===== src/rtl/sdram_pkg.sv =====
// Shared SDRAM definitions: address packing, data width and arbiter state encoding.
package sdram_pkg;

   localparam int RowWidth  = 12;
   localparam int ColWidth  = 8;
   localparam int BankWidth = 2;
   localparam int AddrWidth = RowWidth + ColWidth + BankWidth;
   localparam int DataWidth = 16;

   typedef enum logic [1:0] {
      ARB_IDLE  = 2'd0,
      ARB_ISSUE = 2'd1,
      ARB_WAIT  = 2'd2
   } arb_state_e;

   // Builds a controller address from its fields: {row, col, bank}.
   function automatic logic [AddrWidth-1:0] pack_addr(
      input logic [RowWidth-1:0]  row,
      input logic [ColWidth-1:0]  col,
      input logic [BankWidth-1:0] bank
   );
      return {row, col, bank};
   endfunction

endpackage


===== src/rtl/sdram_arbiter_rr.sv =====
// Combinational round-robin picker: first requester after 'last', wrapping modulo N.
module rr_arbiter #(
   parameter int N = 2
) (
   input  logic [N-1:0]         req,
   input  logic [$clog2(N)-1:0] last,
   output logic [N-1:0]         gnt,
   output logic [$clog2(N)-1:0] gnt_idx
);
   import sdram_pkg::*;

   localparam int IdxWidth = $clog2(N);

   int                  pos_s;
   logic [IdxWidth-1:0] pos_idx_s;
   logic                found_s;

   // Scan every port once, starting just after the previous winner.
   always_comb begin
      gnt       = '0;
      gnt_idx   = '0;
      found_s   = 1'b0;
      pos_s     = 0;
      pos_idx_s = '0;
      for (int i = 1; i <= N; i++) begin
         pos_s     = (int'(last) + i) % N;
         pos_idx_s = IdxWidth'(pos_s);
         if (!found_s && req[pos_idx_s]) begin
            found_s        = 1'b1;
            gnt[pos_idx_s] = 1'b1;
            gnt_idx        = pos_idx_s;
         end else begin
            found_s = found_s;
         end
      end
   end

endmodule


===== src/rtl/sdram_arbiter.sv =====
// Round-robin front end sharing one sdram_ctrl among NumPorts clients,
// one transaction in flight, with a completion timeout.
module sdram_arbiter #(
   parameter int NumPorts      = 2,
   parameter int AddrWidth     = sdram_pkg::AddrWidth,
   parameter int DataWidth     = sdram_pkg::DataWidth,
   parameter int TimeoutCycles = 1024
) (
   input  logic                                i_sys_clk,
   input  logic                                i_rst,
   input  logic [NumPorts-1:0]                 i_req_valid,
   input  logic [NumPorts-1:0]                 i_req_we,
   input  logic [NumPorts-1:0][AddrWidth-1:0]  i_req_addr,
   input  logic [NumPorts-1:0][DataWidth-1:0]  i_req_wdata,
   output logic [NumPorts-1:0]                 o_req_ready,
   output logic [NumPorts-1:0]                 o_rd_valid,
   output logic [DataWidth-1:0]                o_rd_data,
   output logic [NumPorts-1:0]                 o_err,
   output logic                                o_ctrl_wr_req,
   output logic                                o_ctrl_rd_req,
   output logic [AddrWidth-1:0]                o_ctrl_wr_addr,
   output logic [AddrWidth-1:0]                o_ctrl_rd_addr,
   output logic [DataWidth-1:0]                o_ctrl_wr_data,
   input  logic                                i_ctrl_ready,
   input  logic                                i_ctrl_done,
   input  logic [DataWidth-1:0]                i_ctrl_rd_data
);
   import sdram_pkg::*;

   localparam int IdxWidth = $clog2(NumPorts);
   localparam int CntWidth = $clog2(TimeoutCycles);
   localparam logic [CntWidth-1:0] CntMax   = CntWidth'(TimeoutCycles - 1);
   localparam logic [CntWidth-1:0] CntOne   = CntWidth'(1'b1);
   localparam logic [IdxWidth-1:0] LastInit = IdxWidth'(NumPorts - 1);
   localparam logic [NumPorts-1:0] OneHot0  = {{(NumPorts-1){1'b0}}, 1'b1};

   arb_state_e           state_r;
   arb_state_e           state_s;
   logic [IdxWidth-1:0]  last_grant_r;
   logic [IdxWidth-1:0]  owner_r;
   logic                 we_r;
   logic [CntWidth-1:0]  cnt_r;

   logic [NumPorts-1:0]  gnt_s;
   logic [IdxWidth-1:0]  gnt_idx_s;
   logic [NumPorts-1:0]  ready_s;
   logic                 accept_s;
   logic                 done_s;
   logic                 timeout_s;

   logic [NumPorts-1:0]  rd_valid_r;
   logic [DataWidth-1:0] rd_data_r;
   logic [NumPorts-1:0]  err_r;
   logic                 ctrl_wr_req_r;
   logic                 ctrl_rd_req_r;
   logic [AddrWidth-1:0] ctrl_wr_addr_r;
   logic [AddrWidth-1:0] ctrl_rd_addr_r;
   logic [DataWidth-1:0] ctrl_wr_data_r;

   rr_arbiter #(
      .N (NumPorts)
   ) u_rr (
      .req     (i_req_valid),
      .last    (last_grant_r),
      .gnt     (gnt_s),
      .gnt_idx (gnt_idx_s)
   );

   // Next-state logic; ready is the picker's grant, only in IDLE with the controller free.
   always_comb begin
      state_s   = state_r;
      ready_s   = '0;
      accept_s  = 1'b0;
      done_s    = 1'b0;
      timeout_s = 1'b0;
      case (state_r)
         ARB_IDLE: begin
            if (!i_rst && i_ctrl_ready && (|i_req_valid)) begin
               ready_s  = gnt_s;
               accept_s = 1'b1;
               state_s  = ARB_ISSUE;
            end else begin
               state_s = ARB_IDLE;
            end
         end
         ARB_ISSUE: begin
            state_s = ARB_WAIT;
         end
         ARB_WAIT: begin
            if (i_ctrl_done) begin
               done_s  = 1'b1;
               state_s = ARB_IDLE;
            end else if (cnt_r == CntMax) begin
               timeout_s = 1'b1;
               state_s   = ARB_IDLE;
            end else begin
               state_s = ARB_WAIT;
            end
         end
         default: begin
            state_s = ARB_IDLE;
         end
      endcase
   end

   // State register.
   always_ff @(posedge i_sys_clk) begin
      if (i_rst) begin
         state_r <= ARB_IDLE;
      end else begin
         state_r <= state_s;
      end
   end

   // Transaction latches, timeout counter, command pulses and return routing.
   always_ff @(posedge i_sys_clk) begin
      if (i_rst) begin
         last_grant_r   <= LastInit;
         owner_r        <= '0;
         we_r           <= 1'b0;
         cnt_r          <= '0;
         rd_valid_r     <= '0;
         rd_data_r      <= '0;
         err_r          <= '0;
         ctrl_wr_req_r  <= 1'b0;
         ctrl_rd_req_r  <= 1'b0;
         ctrl_wr_addr_r <= '0;
         ctrl_rd_addr_r <= '0;
         ctrl_wr_data_r <= '0;
      end else begin
         ctrl_wr_req_r <= 1'b0;
         ctrl_rd_req_r <= 1'b0;
         rd_valid_r    <= '0;
         err_r         <= '0;

         // Accept: latch the request so the pulse appears in the ISSUE cycle.
         if (accept_s) begin
            owner_r      <= gnt_idx_s;
            we_r         <= i_req_we[gnt_idx_s];
            last_grant_r <= gnt_idx_s;
            if (i_req_we[gnt_idx_s]) begin
               ctrl_wr_req_r  <= 1'b1;
               ctrl_wr_addr_r <= i_req_addr[gnt_idx_s];
               ctrl_wr_data_r <= i_req_wdata[gnt_idx_s];
            end else begin
               ctrl_rd_req_r  <= 1'b1;
               ctrl_rd_addr_r <= i_req_addr[gnt_idx_s];
            end
         end

         // Counter starts from zero on the first WAIT cycle and saturates.
         if (state_r == ARB_ISSUE) begin
            cnt_r <= '0;
         end else if ((state_r == ARB_WAIT) && !i_ctrl_done && (cnt_r != CntMax)) begin
            cnt_r <= cnt_r + CntOne;
         end

         if (done_s && !we_r) begin
            rd_valid_r <= OneHot0 << owner_r;
            rd_data_r  <= i_ctrl_rd_data;
         end

         // A timed-out read still returns a (zero) word so the client is not left waiting.
         if (timeout_s) begin
            err_r <= OneHot0 << owner_r;
            if (!we_r) begin
               rd_valid_r <= OneHot0 << owner_r;
               rd_data_r  <= '0;
            end
         end
      end
   end

   assign o_req_ready    = ready_s;
   assign o_rd_valid     = rd_valid_r;
   assign o_rd_data      = rd_data_r;
   assign o_err          = err_r;
   assign o_ctrl_wr_req  = ctrl_wr_req_r;
   assign o_ctrl_rd_req  = ctrl_rd_req_r;
   assign o_ctrl_wr_addr = ctrl_wr_addr_r;
   assign o_ctrl_rd_addr = ctrl_rd_addr_r;
   assign o_ctrl_wr_data = ctrl_wr_data_r;

endmodule


===== config.mk =====
export PLATFORM = asap7
export DESIGN_NAME = sdram_arbiter
export DESIGN_NICKNAME = d
export VERILOG_FILES = /design/src/rtl/sdram_pkg.sv /design/src/rtl/sdram_arbiter_rr.sv /design/src/rtl/sdram_arbiter.sv
export SDC_FILE = /design/constraint.sdc
export NUM_CORES = 1
export LEC_CHECK = 0
export ABC_AREA = 1
export BUFFER_PORTS_ARGS = -buffer_cell BUFx4_ASAP7_75t_R
export CORE_UTILIZATION = 57
export CORNER = TC
export DETAILED_ROUTE_END_ITERATION = 8
export PLACE_DENSITY_LB_ADDON = 0.12
export SLEW_MARGIN = 0
export SYNTH_ARGS = -nofsm -noshare
export SYNTH_HDL_FRONTEND = slang
export SYNTH_SLANG_ARGS = --single-unit

===== constraint.sdc =====
# times in ps, capacitances in fF
create_clock -name i_sys_clk -period 720 [get_ports i_sys_clk]
set_input_delay 72 -clock i_sys_clk [delete_from_list [all_inputs] [get_ports i_sys_clk]]
set_output_delay 72 -clock i_sys_clk [all_outputs]
set_load 1 [all_outputs]

After elaboration in Yosys (flattened, before gate mapping)
Cells that the tools add are included.
{ "op_classes": {"bitwise_logic": 4, "mux": 40, "n_reduce_logical": 19, "n_addsub": 3, "eq_ne": 4, "shifts": 1, "n_lt_le_gt_ge": 5} }
{ "op_table": {"columns": ["operator", "count"], "rows": [
  ["$mux W16", 5],
  ["$mux W22", 2],
  ["$mux W1", 21],
  ["$mux W2", 9],
  ["$add A10 B1 Y10 const B", 1],
  ["$eq A10 B10 Y1 const B", 1],
  ["$ne A10 B10 Y1 const B", 1],
  ["$logic_and A1 B1 Y1", 8],
  ["$reduce_or A2 Y1", 4],
  ["$lt A1 B2 Y1 const B", 3],
  ["$pmux W2 S3", 1],
  ["$logic_not A1 Y1", 4],
  ["$reduce_and A2 Y1", 2],
  ["$not A1 Y1", 3],
  ["$add A1 B1 Y1 const B", 2],
  ["$demux W1 S1", 2],
  ["$eq A2 B1 Y1 const B", 1],
  ["$eq A2 B2 Y1 const B", 1],
  ["$ge A1 B1 Y1 const B", 2],
  ["$logic_not A2 Y1", 1],
  ["$or A2 B2 Y2", 1],
  ["$shl A1 B1 Y2 const A", 1]
]} }
{ "totals": {"input_bits": 100, "regBits": 97, "output_inout_bits": 84} }

Depth between registers and ports, before layout
Gate-level depths: netlist (run 1).
{ "logic_depth": {"depth_word": 11, "depth_mapped": 9} }

Modules after synthesis
From an unflattened synthesis (run 1), not the netlist that was laid out.
{ "unflattened": {"hier_cells": 660, "area_unflattened_um2": 83.266} }
{ "modules_own_cells": {"columns": ["module", "area_each_um2", "cells_per_inst", "seq_area_each_um2", "n_inst"], "rows": [
  ["sdram_arbiter", 82.785, 654, 28.285, 1],
  ["rr_arbiter", 0.481, 6, 0.000, 1]
]} }

Worst setup path after synthesis (run 1)
Ideal clock, no wire load.
{ "synth_path": {"path_type": "input -> output", "start": "input port i_req_valid[0]", "end": "output port o_req_ready[0]", "t_arrival_ps": 214.9, "n_path_buf": 2, "cell_stages": 5, "path_slack_ps": 433.1, "cell_sequence": "INVx1 OAI21x1 BUFx3 BUFx2 AND3x1"} }
{ "synth_via": {"elab_chain_len": 8, "elab_cells_between_ends": 14} }
{ "synth_lines": {"columns": ["item", "line", "rtl"], "rows": [
  ["from (decl)", "sdram_arbiter.sv:11", "input logic [NumPorts-1:0] i_req_valid,"],
  ["$mux W1 (not written as such) (2 in a row)", "sdram_arbiter_rr.sv:28", "if (!found_s && req[pos_idx_s]) begin"],
  ["$mux W1", "sdram_arbiter_rr.sv:28", null],
  ["$logic_not A1 Y1", "sdram_arbiter_rr.sv:28", null],
  ["$logic_and A1 B1 Y1", "sdram_arbiter_rr.sv:28", null],
  ["$mux W2", "sdram_arbiter_rr.sv:28", null],
  ["$mux W2 *", "sdram_arbiter.sv:78", "if (!i_rst && i_ctrl_ready && (|i_req_valid)) begin"],
  ["$mux W2 *", "sdram_arbiter.sv:76", "case (state_r)"],
  ["to (decl)", "sdram_arbiter.sv:15", "output logic [NumPorts-1:0] o_req_ready,"]
]} }
Mark *: on every way between the ends. The rest lies on a longest branch, timed or not. The select of a mux whose other input is x is not followed.

Final worst setup path (run 1)
{ "layout_path": {"start": "register last_grant_r", "end": "register ctrl_wr_addr_r[14], in the netlist o_ctrl_wr_addr[14]"} }
{ "layout_via": {"elab_chain_len": 10, "elab_cells_between_ends": 16} }
{ "layout_lines": {"columns": ["item", "line", "rtl"], "rows": [
  ["from (decl)", "sdram_arbiter.sv:39", "logic [IdxWidth-1:0] last_grant_r;"],
  ["from (signal assigned)", "sdram_arbiter.sv:118", "last_grant_r <= LastInit;"],
  ["from (signal assigned)", "sdram_arbiter.sv:140", "last_grant_r <= gnt_idx_s;"],
  ["$add A1 B1 Y1", "sdram_arbiter_rr.sv:26", "pos_s = (int'(last) + i) % N;"],
  ["$mux W1 (not written as such) (2 in a row)", "sdram_arbiter_rr.sv:28", null],
  ["$mux W1", "sdram_arbiter_rr.sv:28", null],
  ["$logic_not A1 Y1", "sdram_arbiter_rr.sv:28", null],
  ["$logic_and A1 B1 Y1", "sdram_arbiter_rr.sv:28", null],
  ["$mux W1 *", "sdram_arbiter_rr.sv:28", null],
  ["$mux W1 (not written as such) (2 in a row)", "sdram_arbiter.sv:141", "if (i_req_we[gnt_idx_s]) begin"],
  ["$reduce_and A2 Y1 (no source line)", null, null],
  ["to (signal assigned)", "sdram_arbiter.sv:143", "ctrl_wr_addr_r <= i_req_addr[gnt_idx_s];"],
  ["to (decl)", "sdram_arbiter.sv:56", "logic [AddrWidth-1:0] ctrl_wr_addr_r;"]
]} }
Marked as above.
A chain may end at the register's enable or synchronous reset.

==> results of run 1 <==
[final timing paths]
path / cells past startpoint / end / slack [ps] / start
setup / recovery: 7 / o_ctrl_wr_addr[14]$_SDFFE_PP0P_ / 305 / last_grant_r$_SDFFE_PP1P_
setup reg to reg: 7 / o_ctrl_wr_addr[14]$_SDFFE_PP0P_ / 305 / last_grant_r$_SDFFE_PP1P_
hold / removal: 2 / we_r$_SDFFE_PP0P_ / 28 / i_rst
hold reg to reg: 2 / o_ctrl_wr_addr[10]$_SDFFE_PP0P_ / 68 / o_ctrl_wr_addr[10]$_SDFFE_PP0P_
[stage by stage]
stage / utilization [%] / power, µW / std cells / area [µm²] / setup slack, ps
6_report: 75.0 / 378 / 935 / 98.2 / 305
5_1_grt: 75.0 / 388 / 935 / 98.2 / 294
4_1_cts: 75.0 / 380 / 935 / 98.2 / 314
3_5_place_dp: 72.9 / 256 / 919 / 95.5 / 276
3_3_place_gp: 72.9 / 255 / 919 / 95.5 / 284
2_1_floorplan: - / 228 / 683 / 77.0 / 433
[Yosys cell counts (all sizes together)]
cell	n
NOR3	2
OA21	17
DFFHQN	97
AND3	21
AOI211	1
OR2	1
AND2	81
OAI21	72
AOI21	12
NAND2	11
NAND3	2
INV	148
NOR2	132
XOR2	8
AO31	1
AO21	40
OR3	1
BUF	36
[state kept, by name (all words and copies together) (netlist names)]
signal and cells:
we_r 1, o_rd_data 16, cnt_r 10, o_ctrl_wr_data 16, state_r 2, o_err 2, o_rd_valid 2, last_grant_r 1
owner_r 1, o_ctrl_rd_req 1, o_ctrl_rd_addr 22, o_ctrl_wr_req 1, o_ctrl_wr_addr 22
[layer usage]
| metal | vias up | GRT usage (%) | wire (µm) |
|---|---|---|---|
| M5 | 0 | 4.87 | 110 |
| M2 | 2801 | 21.0 | 544 |
| M6 | 0 | 0 | 0 |
| M3 | 294 | 20.8 | 719 |
| M4 | 112 | 4.99 | 169 |
| M1 | 2363 | - | - |
| M7 | - | 0 | 0 |
[power groups by stage]
stage	clock [µW]	combinational [µW]	sequential, µW
floorplan	0	50.9	177
global placement	0	76.8	178
detailed placement	0	77.7	178
CTS	131	78.0	171
global route	136	81.4	171
finish	130	77.7	171
[final cells by class]
class	instances	area, µm²
fill	734	32.8
clock inverter	2	0.190
timing repair buffer	188	19.1
inverter	148	6.53
tap	84	2.45
multi-input combinational	402	39.1
sequential	97	28.3
clock buffer	14	2.55
[cell families after synthesis]
family | Yosys count | share of synthesized area [%]
xor+xnor | 8 | 1.69
buf+inv | 184 | 12.5
flops | 97 | 36.7
simple gates | 251 | 29.1
compound gates | 143 | 20.1
[cell usage in the layout (no fill, tap or decap), types with 10 or more instances in the layout]
cell                  synthesis  final
AOI21x1_ASAP7_75t_R          12     12
OAI21x1_ASAP7_75t_R          72     72
INVx1_ASAP7_75t_R           147    146
NAND2x1_ASAP7_75t_R          10     10
AND3x1_ASAP7_75t_R           20     20
NOR2x1_ASAP7_75t_R          131    131
AND2x2_ASAP7_75t_R           81     81
DFFHQNx1_ASAP7_75t_R         97     97
OA21x2_ASAP7_75t_R           17     17
BUFx4_ASAP7_75t_R             0    192
AO21x1_ASAP7_75t_R           40     40
==> out/summary.txt, run 1 <==
Number of slew-limit violations in the final report: 0
Pre-antenna DRT Iters: 2
Worst-path cell chain: OAI21x1, BUFx3, AND2x2, OAI21x1, BUFx3, AND2x2, NOR2x1
Slew at the pin closest to its max-slew limit: 260 ps
Buffers & Inverters on Critical Path: 2
Port buffer count: 183
First-pass GRT wire length: 2.50 mm
Placement row count: 42
Final Hold Fails: 0
Kind of capture point of the worst setup path: flop
Max-cap violation count: 0
Share of power burned in combinational logic: 20.5%
Power Density: 3850 nW/µm²
Final routed wirelength across all metal layers: 1.54 mm
Classification of the worst setup path: flop to flop
P&R area growth vs syn: 27.6%
Height of the die: 13.6 µm
Cell with the biggest individual delay on the critical path: BUFx3_ASAP7_75t_R
Via count: 5570
Quantity of gates resized following cts: 0
Total setup violations reported at the end of the flow: 0
Synth Register Bits: 97
Number of buffers inserted during clock tree synthesis: 9
Outcome: finished, final reports clean
Largest cells by area after synthesis: DFFHQNx1_ASAP7_75t_R, NOR2x1_ASAP7_75t_R, OAI21x1_ASAP7_75t_R
Syn. warnings: 1
Crit-path max cell delay: 71 ps
Number of instances in the synthesized netlist: 683
Switching part of the total: 25.1%
Final weighted congestion in routability-driven placement: 0.547
Synthesized area per cell: 0.113 µm²
Hold WS: 28.3 ps
Aggregate negative setup slack: 0 ps
Synthesized netlist net count: 783
Post-detailed-route DRC marker count: 0
Area of the die: 186 µm²
Number of nets with antenna violations after routing: 0
Clock latency on the worst-skew pair: 67 ps
Startpoint types: flop
Global-route usage over all layers: 10.5%
Relative slew slack: 18.7%
Arrival time at the worst endpoint: 467 ps
Placed wire-length estimate after detailed placement: 1.22 mm
Net count, final: 946
Core outline area: 131 µm²
Worst endpoint required time: 772 ps
Synth area leader: DFFHQNx1_ASAP7_75t_R
Synth unique cells: 26
Sequential area share after synthesis: 36.7%
Clock group share of total power: 34.3%
Setup repair after global routing missed its margin: false
Starting utilization of the core area: 58.8%
Overall die width: 13.6 µm
Vias in the first global route: 5656
Cell family contributing the most delay on the critical path: buffers and inverters
Internal power summed over all cells: 283 µW
Buffer cell driving the clock tree root: BUFx4_ASAP7_75t_R
Portion of synthesized cell area occupied by the leading cell type: 36.7%
Mapped Area: 77.0 µm²
Max Freq: 2410 MHz
Diode count: 0
GRT overflow: 0
Clock Sink Count: 97
P_sw: 94.9 µW
Share of post-route cells with drive strength above 1: 37.1%
Maximum resistive drop on vdd: 0.00201 V
Clock transition at path regs: 31 ps
Final worst clock skew: 5.17 ps
Deepest clock path buffer count: 2
Hold Crit Class: input pin to flop
Clock tree from TritonCTS: built
Starting DRT DRC Count: 106
Leakage Power: 0.0973 µW
Detail-routed via count per cell: 5.96
Final critical delay including setup and external delays: 415 ps
Maximum number of pins on one net before global-route repair: 78
Final cycle utilization of the critical path: 57.6%
Sequential fraction of design power: 45.2%
H-Tree Depth: 3
Wire per inst: 1.65 µm
Max Fanout on Critical Path: 77
I/O pin count: 184
Setup fix buffers added after clock tree synthesis: 0
# hold bufs at CTS: 0
(Power assumes the default switching activity.)
==> run 2, diff against run 1 <==
--- a/config.mk
+++ b/config.mk
@@ -7,7 +7,7 @@
 export LEC_CHECK = 0
 export ABC_AREA = 1
 export BUFFER_PORTS_ARGS = -buffer_cell BUFx4_ASAP7_75t_R
-export CORE_UTILIZATION = 57
+export CORE_UTILIZATION = 53
 export CORNER = TC
 export DETAILED_ROUTE_END_ITERATION = 8
 export PLACE_DENSITY_LB_ADDON = 0.12
==> constraint.sdc (replaced) <==
# times in ps, capacitances in fF
create_clock -name i_sys_clk -period 420 [get_ports i_sys_clk]
set_input_delay 42 -clock i_sys_clk [delete_from_list [all_inputs] [get_ports i_sys_clk]]
set_output_delay 42 -clock i_sys_clk [all_outputs]
set_load 1 [all_outputs]
==> run 2 against run 1 <==
Effect of this change: flip-flop and latch count stayed put; critical path depth is 2 lower; wire length down 3.4%; global-route usage decreased by 0.90 points; clock power is 45% higher; non-clock buffer count up 1; first-iteration DRC count up 26%; utilization fell by 6.1 points; die area increased by 6.4%; via count is 0.45% lower; critical endpoint is now o_req_ready[1]; largest power group unchanged.
==> out/summary.txt, run 2 (same netlist as run 1, synthesis figures left out) <==
Outcome: finished, final reports clean
Maximum resistive drop on vdd: 0.00199 V
Number of buffers inserted during clock tree synthesis: 9
Global-route usage over all layers: 9.61%
Starting utilization of the core area: 54.1%
Worst-case setup slack after placement: 92.4 ps
Worst endpoint required time: 378 ps
Final critical delay including setup and external delays: 327 ps
Vias in the first global route: 5611
Cell with the biggest individual delay on the critical path: DFFHQNx1_ASAP7_75t_R
Overall die width: 14.1 µm
Buffer cell driving the clock tree root: BUFx4_ASAP7_75t_R
I/O pin count: 184
Max-cap violation count: 0
First-pass GRT wire length: 2.50 mm
Deepest clock path buffer count: 2
Placement row count: 44
Kind of capture point of the worst setup path: output pin
Share of post-route cells with drive strength above 1: 37.2%
Detail-routed via count per cell: 5.90
Setup WS post-layout: 92.6 ps
Cell area after layout: 98.1 µm²
Diode count: 0
Slew at the pin closest to its max-slew limit: 217 ps
Fill cell instance count of the final layout: 815
Number of nets with antenna violations after routing: 0
Classification of the worst setup path: flop to output pin
Quantity of gates resized following cts: 0
Clock Sink Count: 97
Placed wire-length estimate after detailed placement: 1.16 mm
Most frequent cells in the layout: BUFx4_ASAP7_75t_R, INVx1_ASAP7_75t_R, NOR2x1_ASAP7_75t_R
Maximum number of pins on one net before global-route repair: 78
Relative slew slack: 32.3%
Final cycle utilization of the critical path: 78.0%
Net count, final: 947
Starting DRT DRC Count: 134
Startpoint types: flop
Total cell area at the placement stage: 95.8 µm²
GRT overflow: 0
Clock tree from TritonCTS: built
Final routed wirelength across all metal layers: 1.49 mm
Hold WS: 12.9 ps
Crit-path max cell delay: 67 ps
Via count: 5545
Setup repair after global routing missed its margin: false
Total setup violations reported at the end of the flow: 0
Hold Crit Class: input pin to flop
Pre-antenna DRT Iters: 3
Clock latency on the worst-skew pair: 65 ps
Height of the die: 14.1 µm
Final Hold Fails: 0
Max Freq: 3050 MHz
Core outline area: 142 µm²
Arrival time at the worst endpoint: 285 ps
Post-detailed-route DRC marker count: 0
Area of the die: 197 µm²
P&R area growth vs syn: 27.5%
Number of slew-limit violations in the final report: 0
Final worst clock skew: 4.88 ps
Power Density: 6250 nW/µm²
Max Fanout on Critical Path: 6
Most common cell after layout, fill and taps aside: BUFx4_ASAP7_75t_R
Leakage Power: 0.0970 µW
Wire per inst: 1.59 µm
Final weighted congestion in routability-driven placement: 0.542
Worst-path cell chain: AND2x2, AND3x1, INVx1, NOR2x1, BUFx4
Aggregate negative setup slack: 0 ps
H-Tree Depth: 3
Clock transition at path regs: 28 ps
Port buffer count: 183
[run 2: changes by cell type in the layout (fill, tap and decap cells not counted)]
cell                change
BUFx6f_ASAP7_75t_R      +2
BUFx4f_ASAP7_75t_R      +2
BUFx10_ASAP7_75t_R      +2
INVx5_ASAP7_75t_R       +1
INVx3_ASAP7_75t_R       -1
INVx6_ASAP7_75t_R       -1
BUFx3_ASAP7_75t_R       -3
BUFx2_ASAP7_75t_R       +1
BUFx24_ASAP7_75t_R      -2
[run 2: report_power, final]
group / switching, µW / total [µW] / internal, µW
clock: 91.0 / 188 / 96.6
sequential: 5.87 / 293 / 287
combinational: 60.4 / 133 / 72.1
[run 2: area by class of cell]
cell class                 count  area [µm²]  share of cell area [%]
clock buffer                  15        2.11                    2.15
clock inverter                 1       0.102                   0.104
inverter                     148        6.53                    6.66
multi-input combinational    402        39.1                    39.9
sequential                    97        28.3                    28.8
tap                           88        2.57                    2.61
timing repair buffer         189        19.4                    19.8
[run 2: routing by layer]
layer | share of wire [%] | track usage (%) | up-vias | wire [µm]
M1 | - | - | 2365 | -
M2 | 36 | 19.4 | 2773 | 538
M3 | 46 | 18.7 | 289 | 680
M4 | 12 | 5.00 | 116 | 172
M5 | 6.7 | 4.27 | 2 | 100
M6 | 0 | 0 | 0 | 0
M7 | 0 | 0 | - | 0
[run 2: worst max-delay path, delay by kind of cell (launching register included)]
kind	cells	cell delay, ps
simple gates	3	96
flops	1	67
buf+inv	2	57
[run 2: worst paths after layout]
| check | cells after the start | from | slack, ps | end |
|---|---|---|---|---|
| hold reg to reg | 2 | o_ctrl_wr_data[14]$_SDFFE_PP0P_ | 68 | o_ctrl_wr_data[14]$_SDFFE_PP0P_ |
| setup / recovery | 5 | state_r[0]$_SDFF_PP0_ | 93 | o_req_ready[1] |
| hold / removal | 3 | i_rst | 13 | we_r$_SDFFE_PP0P_ |
| setup reg to reg | 5 | cnt_r[0]$_SDFFE_PP0P_ | 96 | o_rd_data[12]$_SDFF_PP0_ |
[run 2: metrics by stage]
stage / cells / utilization (%) / total power, µW
after global routing: 940 / 68.9 / 631
final: 940 / 68.9 / 613
after floorplan: 683 / - / 391
after global placement: 923 / 67.3 / 436
after CTS: 940 / 68.9 / 616
after detailed placement: 923 / 67.3 / 437
[run 2: what timing repair did]
action	in CTS	in global routing
setup buffers	0	0
hold endpoints to repair	1	0
hold buffers	1	0
==> run 3, diff against run 2 <==
--- a/config.mk
+++ b/config.mk
@@ -7,7 +7,7 @@
 export LEC_CHECK = 0
 export ABC_AREA = 1
 export BUFFER_PORTS_ARGS = -buffer_cell BUFx4_ASAP7_75t_R
-export CORE_UTILIZATION = 53
+export CORE_UTILIZATION = 48
 export CORNER = TC
 export DETAILED_ROUTE_END_ITERATION = 8
 export PLACE_DENSITY_LB_ADDON = 0.12
==> constraint.sdc (replaced) <==
# times in ps, capacitances in fF
create_clock -name i_sys_clk -period 280 [get_ports i_sys_clk]
set_input_delay 28 -clock i_sys_clk [delete_from_list [all_inputs] [get_ports i_sys_clk]]
set_output_delay 28 -clock i_sys_clk [all_outputs]
set_load 1 [all_outputs]
==> run 3 against run 2 <==
Effect of this change: clock skew fell by 0.16 ps; design area up 2.8%; final cell count is 2.4% higher; clock power grew 71%; wire length up 3.7%; critical path type unchanged.
==> out/summary.txt, run 3 (same netlist as run 1, synthesis figures left out) <==
Max Freq: 3760 MHz
Fill cell instance count of the final layout: 923
Clock latency on the worst-skew pair: 66 ps
Power Density: 9560 nW/µm²
Worst endpoint required time: 252 ps
Overall die width: 14.7 µm
Crit-path max cell delay: 60 ps
Clock Sink Count: 97
Number of nets with antenna violations after routing: 0
Maximum number of pins on one net before global-route repair: 52
Share of post-route cells with drive strength above 1: 38.8%
First-pass GRT wire length: 2.54 mm
Number of buffers inserted during clock tree synthesis: 9
Port buffer count: 183
Post-detailed-route DRC marker count: 0
Final routed wirelength across all metal layers: 1.55 mm
Final cycle utilization of the critical path: 95.0%
Arrival time at the worst endpoint: 238 ps
P&R area growth vs syn: 31.1%
Buffer cell driving the clock tree root: BUFx4_ASAP7_75t_R
Clock transition at path regs: 29 ps
Outcome: finished, final reports clean
Placed wire-length estimate after detailed placement: 1.20 mm
Number of slew-limit violations in the final report: 0
Max-cap violation count: 0
Final weighted congestion in routability-driven placement: 0.556
Cell with the biggest individual delay on the critical path: DFFHQNx1_ASAP7_75t_R
Clock tree from TritonCTS: built
Net count, final: 966
Relative slew slack: 62.9%
Core outline area: 157 µm²
GRT overflow: 0
Buffers & Inverters on Critical Path: 2
Classification of the worst setup path: flop to output pin
Maximum resistive drop on vdd: 0.00303 V
Global-route usage over all layers: 9.14%
Area of the die: 215 µm²
Pre-antenna DRT Iters: 2
Detail-routed via count per cell: 5.85
Starting utilization of the core area: 49.1%
Worst-case setup slack after placement: 23.3 ps
Setup WS post-layout: 13.9 ps
Placement row count: 46
Via count: 5632
Final critical delay including setup and external delays: 266 ps
Deepest clock path buffer count: 2
Height of the die: 14.7 µm
Final worst clock skew: 4.72 ps
Startpoint types: flop
Wire per inst: 1.61 µm
Slew at the pin closest to its max-slew limit: 119 ps
Vias in the first global route: 5650
Cell family contributing the most delay on the critical path: flip-flops
Hold Crit Class: input pin to flop
Hold WS: 7.89 ps
Total setup violations reported at the end of the flow: 0
Kind of capture point of the worst setup path: output pin
Max Fanout on Critical Path: 24
H-Tree Depth: 3
Setup repair after global routing missed its margin: true
Most frequent cells in the layout: BUFx4_ASAP7_75t_R, INVx1_ASAP7_75t_R, NOR2x1_ASAP7_75t_R
Final Hold Fails: 0
Starting DRT DRC Count: 135
Most common cell after layout, fill and taps aside: BUFx4_ASAP7_75t_R
Worst-path cell chain: OAI21x1, BUFx12, AND3x1, BUFx4
Leakage Power: 0.102 µW
Diode count: 0
I/O pin count: 184
-- run 3: stage by stage --
step | cell area, µm² | TNS [ps] | util (%) | total power (µW) | instances
after floorplan | 77.0 | 0 | - | 587 | 683
final | 101 | 0 | 64.3 | 964 | 963
after global routing | 101 | -0.333 | 64.3 | 991 | 963
after detailed placement | 97.0 | 0 | 61.8 | 657 | 937
after global placement | 97.0 | 0 | 61.8 | 656 | 937
after CTS | 101 | 0 | 64.1 | 970 | 960
-- run 3: area by class of cell --
cell class | instances | area, µm² | area share (%)
Multi-Input combinational cell | 402 | 39.2 | 38.9
Clock inverter | 2 | 0.394 | 0.390
Sequential cell | 97 | 28.3 | 28.0
Tap cell | 92 | 2.68 | 2.66
Inverter | 148 | 6.56 | 6.50
Clock buffer | 14 | 2.41 | 2.38
Timing Repair Buffer | 208 | 21.3 | 21.2
-- run 3: path summary, 6_finish.rpt --
check,start,to,slack [ps],cells past startpoint
setup / recovery,last_grant_r$_SDFFE_PP1P_,o_req_ready[0],14,4
setup reg to reg,state_r[1]$_SDFF_PP0_,o_ctrl_wr_addr[9]$_SDFFE_PP0P_,16,7
hold reg to reg,we_r$_SDFFE_PP0P_,we_r$_SDFFE_PP0P_,65,1
hold / removal,i_req_wdata[10],o_ctrl_wr_data[10]$_SDFFE_PP0P_,8,4
-- run 3: per-layer routing --
layer  vias to the layer above  wire [µm]  GRT usage, %
M4                         113        172          4.52
M7                           -          0             0
M3                         307        703          17.5
M1                        2404          -             -
M2                        2808        570          19.0
M5                           0         99          4.01
M6                           0          0             0
-- run 3: power by group --
part / total, µW / internal [µW] / switching [µW]
logic: 204 / 111 / 92.6
registers: 439 / 430 / 8.66
clock network: 321 / 178 / 144
-- run 3: repair_timing --
action	4_1_cts	5_1_grt
setup buffers	5	3
gates resized for setup	7	0
pin swaps	3	0
cloned	1	0
hold buffers	2	0
hold endpoints to repair	1	0
endpoints found under the setup margin	2	4
-- run 3: worst min-delay path: stages --
cell                 delay [ps]
BUFx4_ASAP7_75t_R            21
AO21x1_ASAP7_75t_R           22
OAI21x1_ASAP7_75t_R          12
NOR2x1_ASAP7_75t_R            9
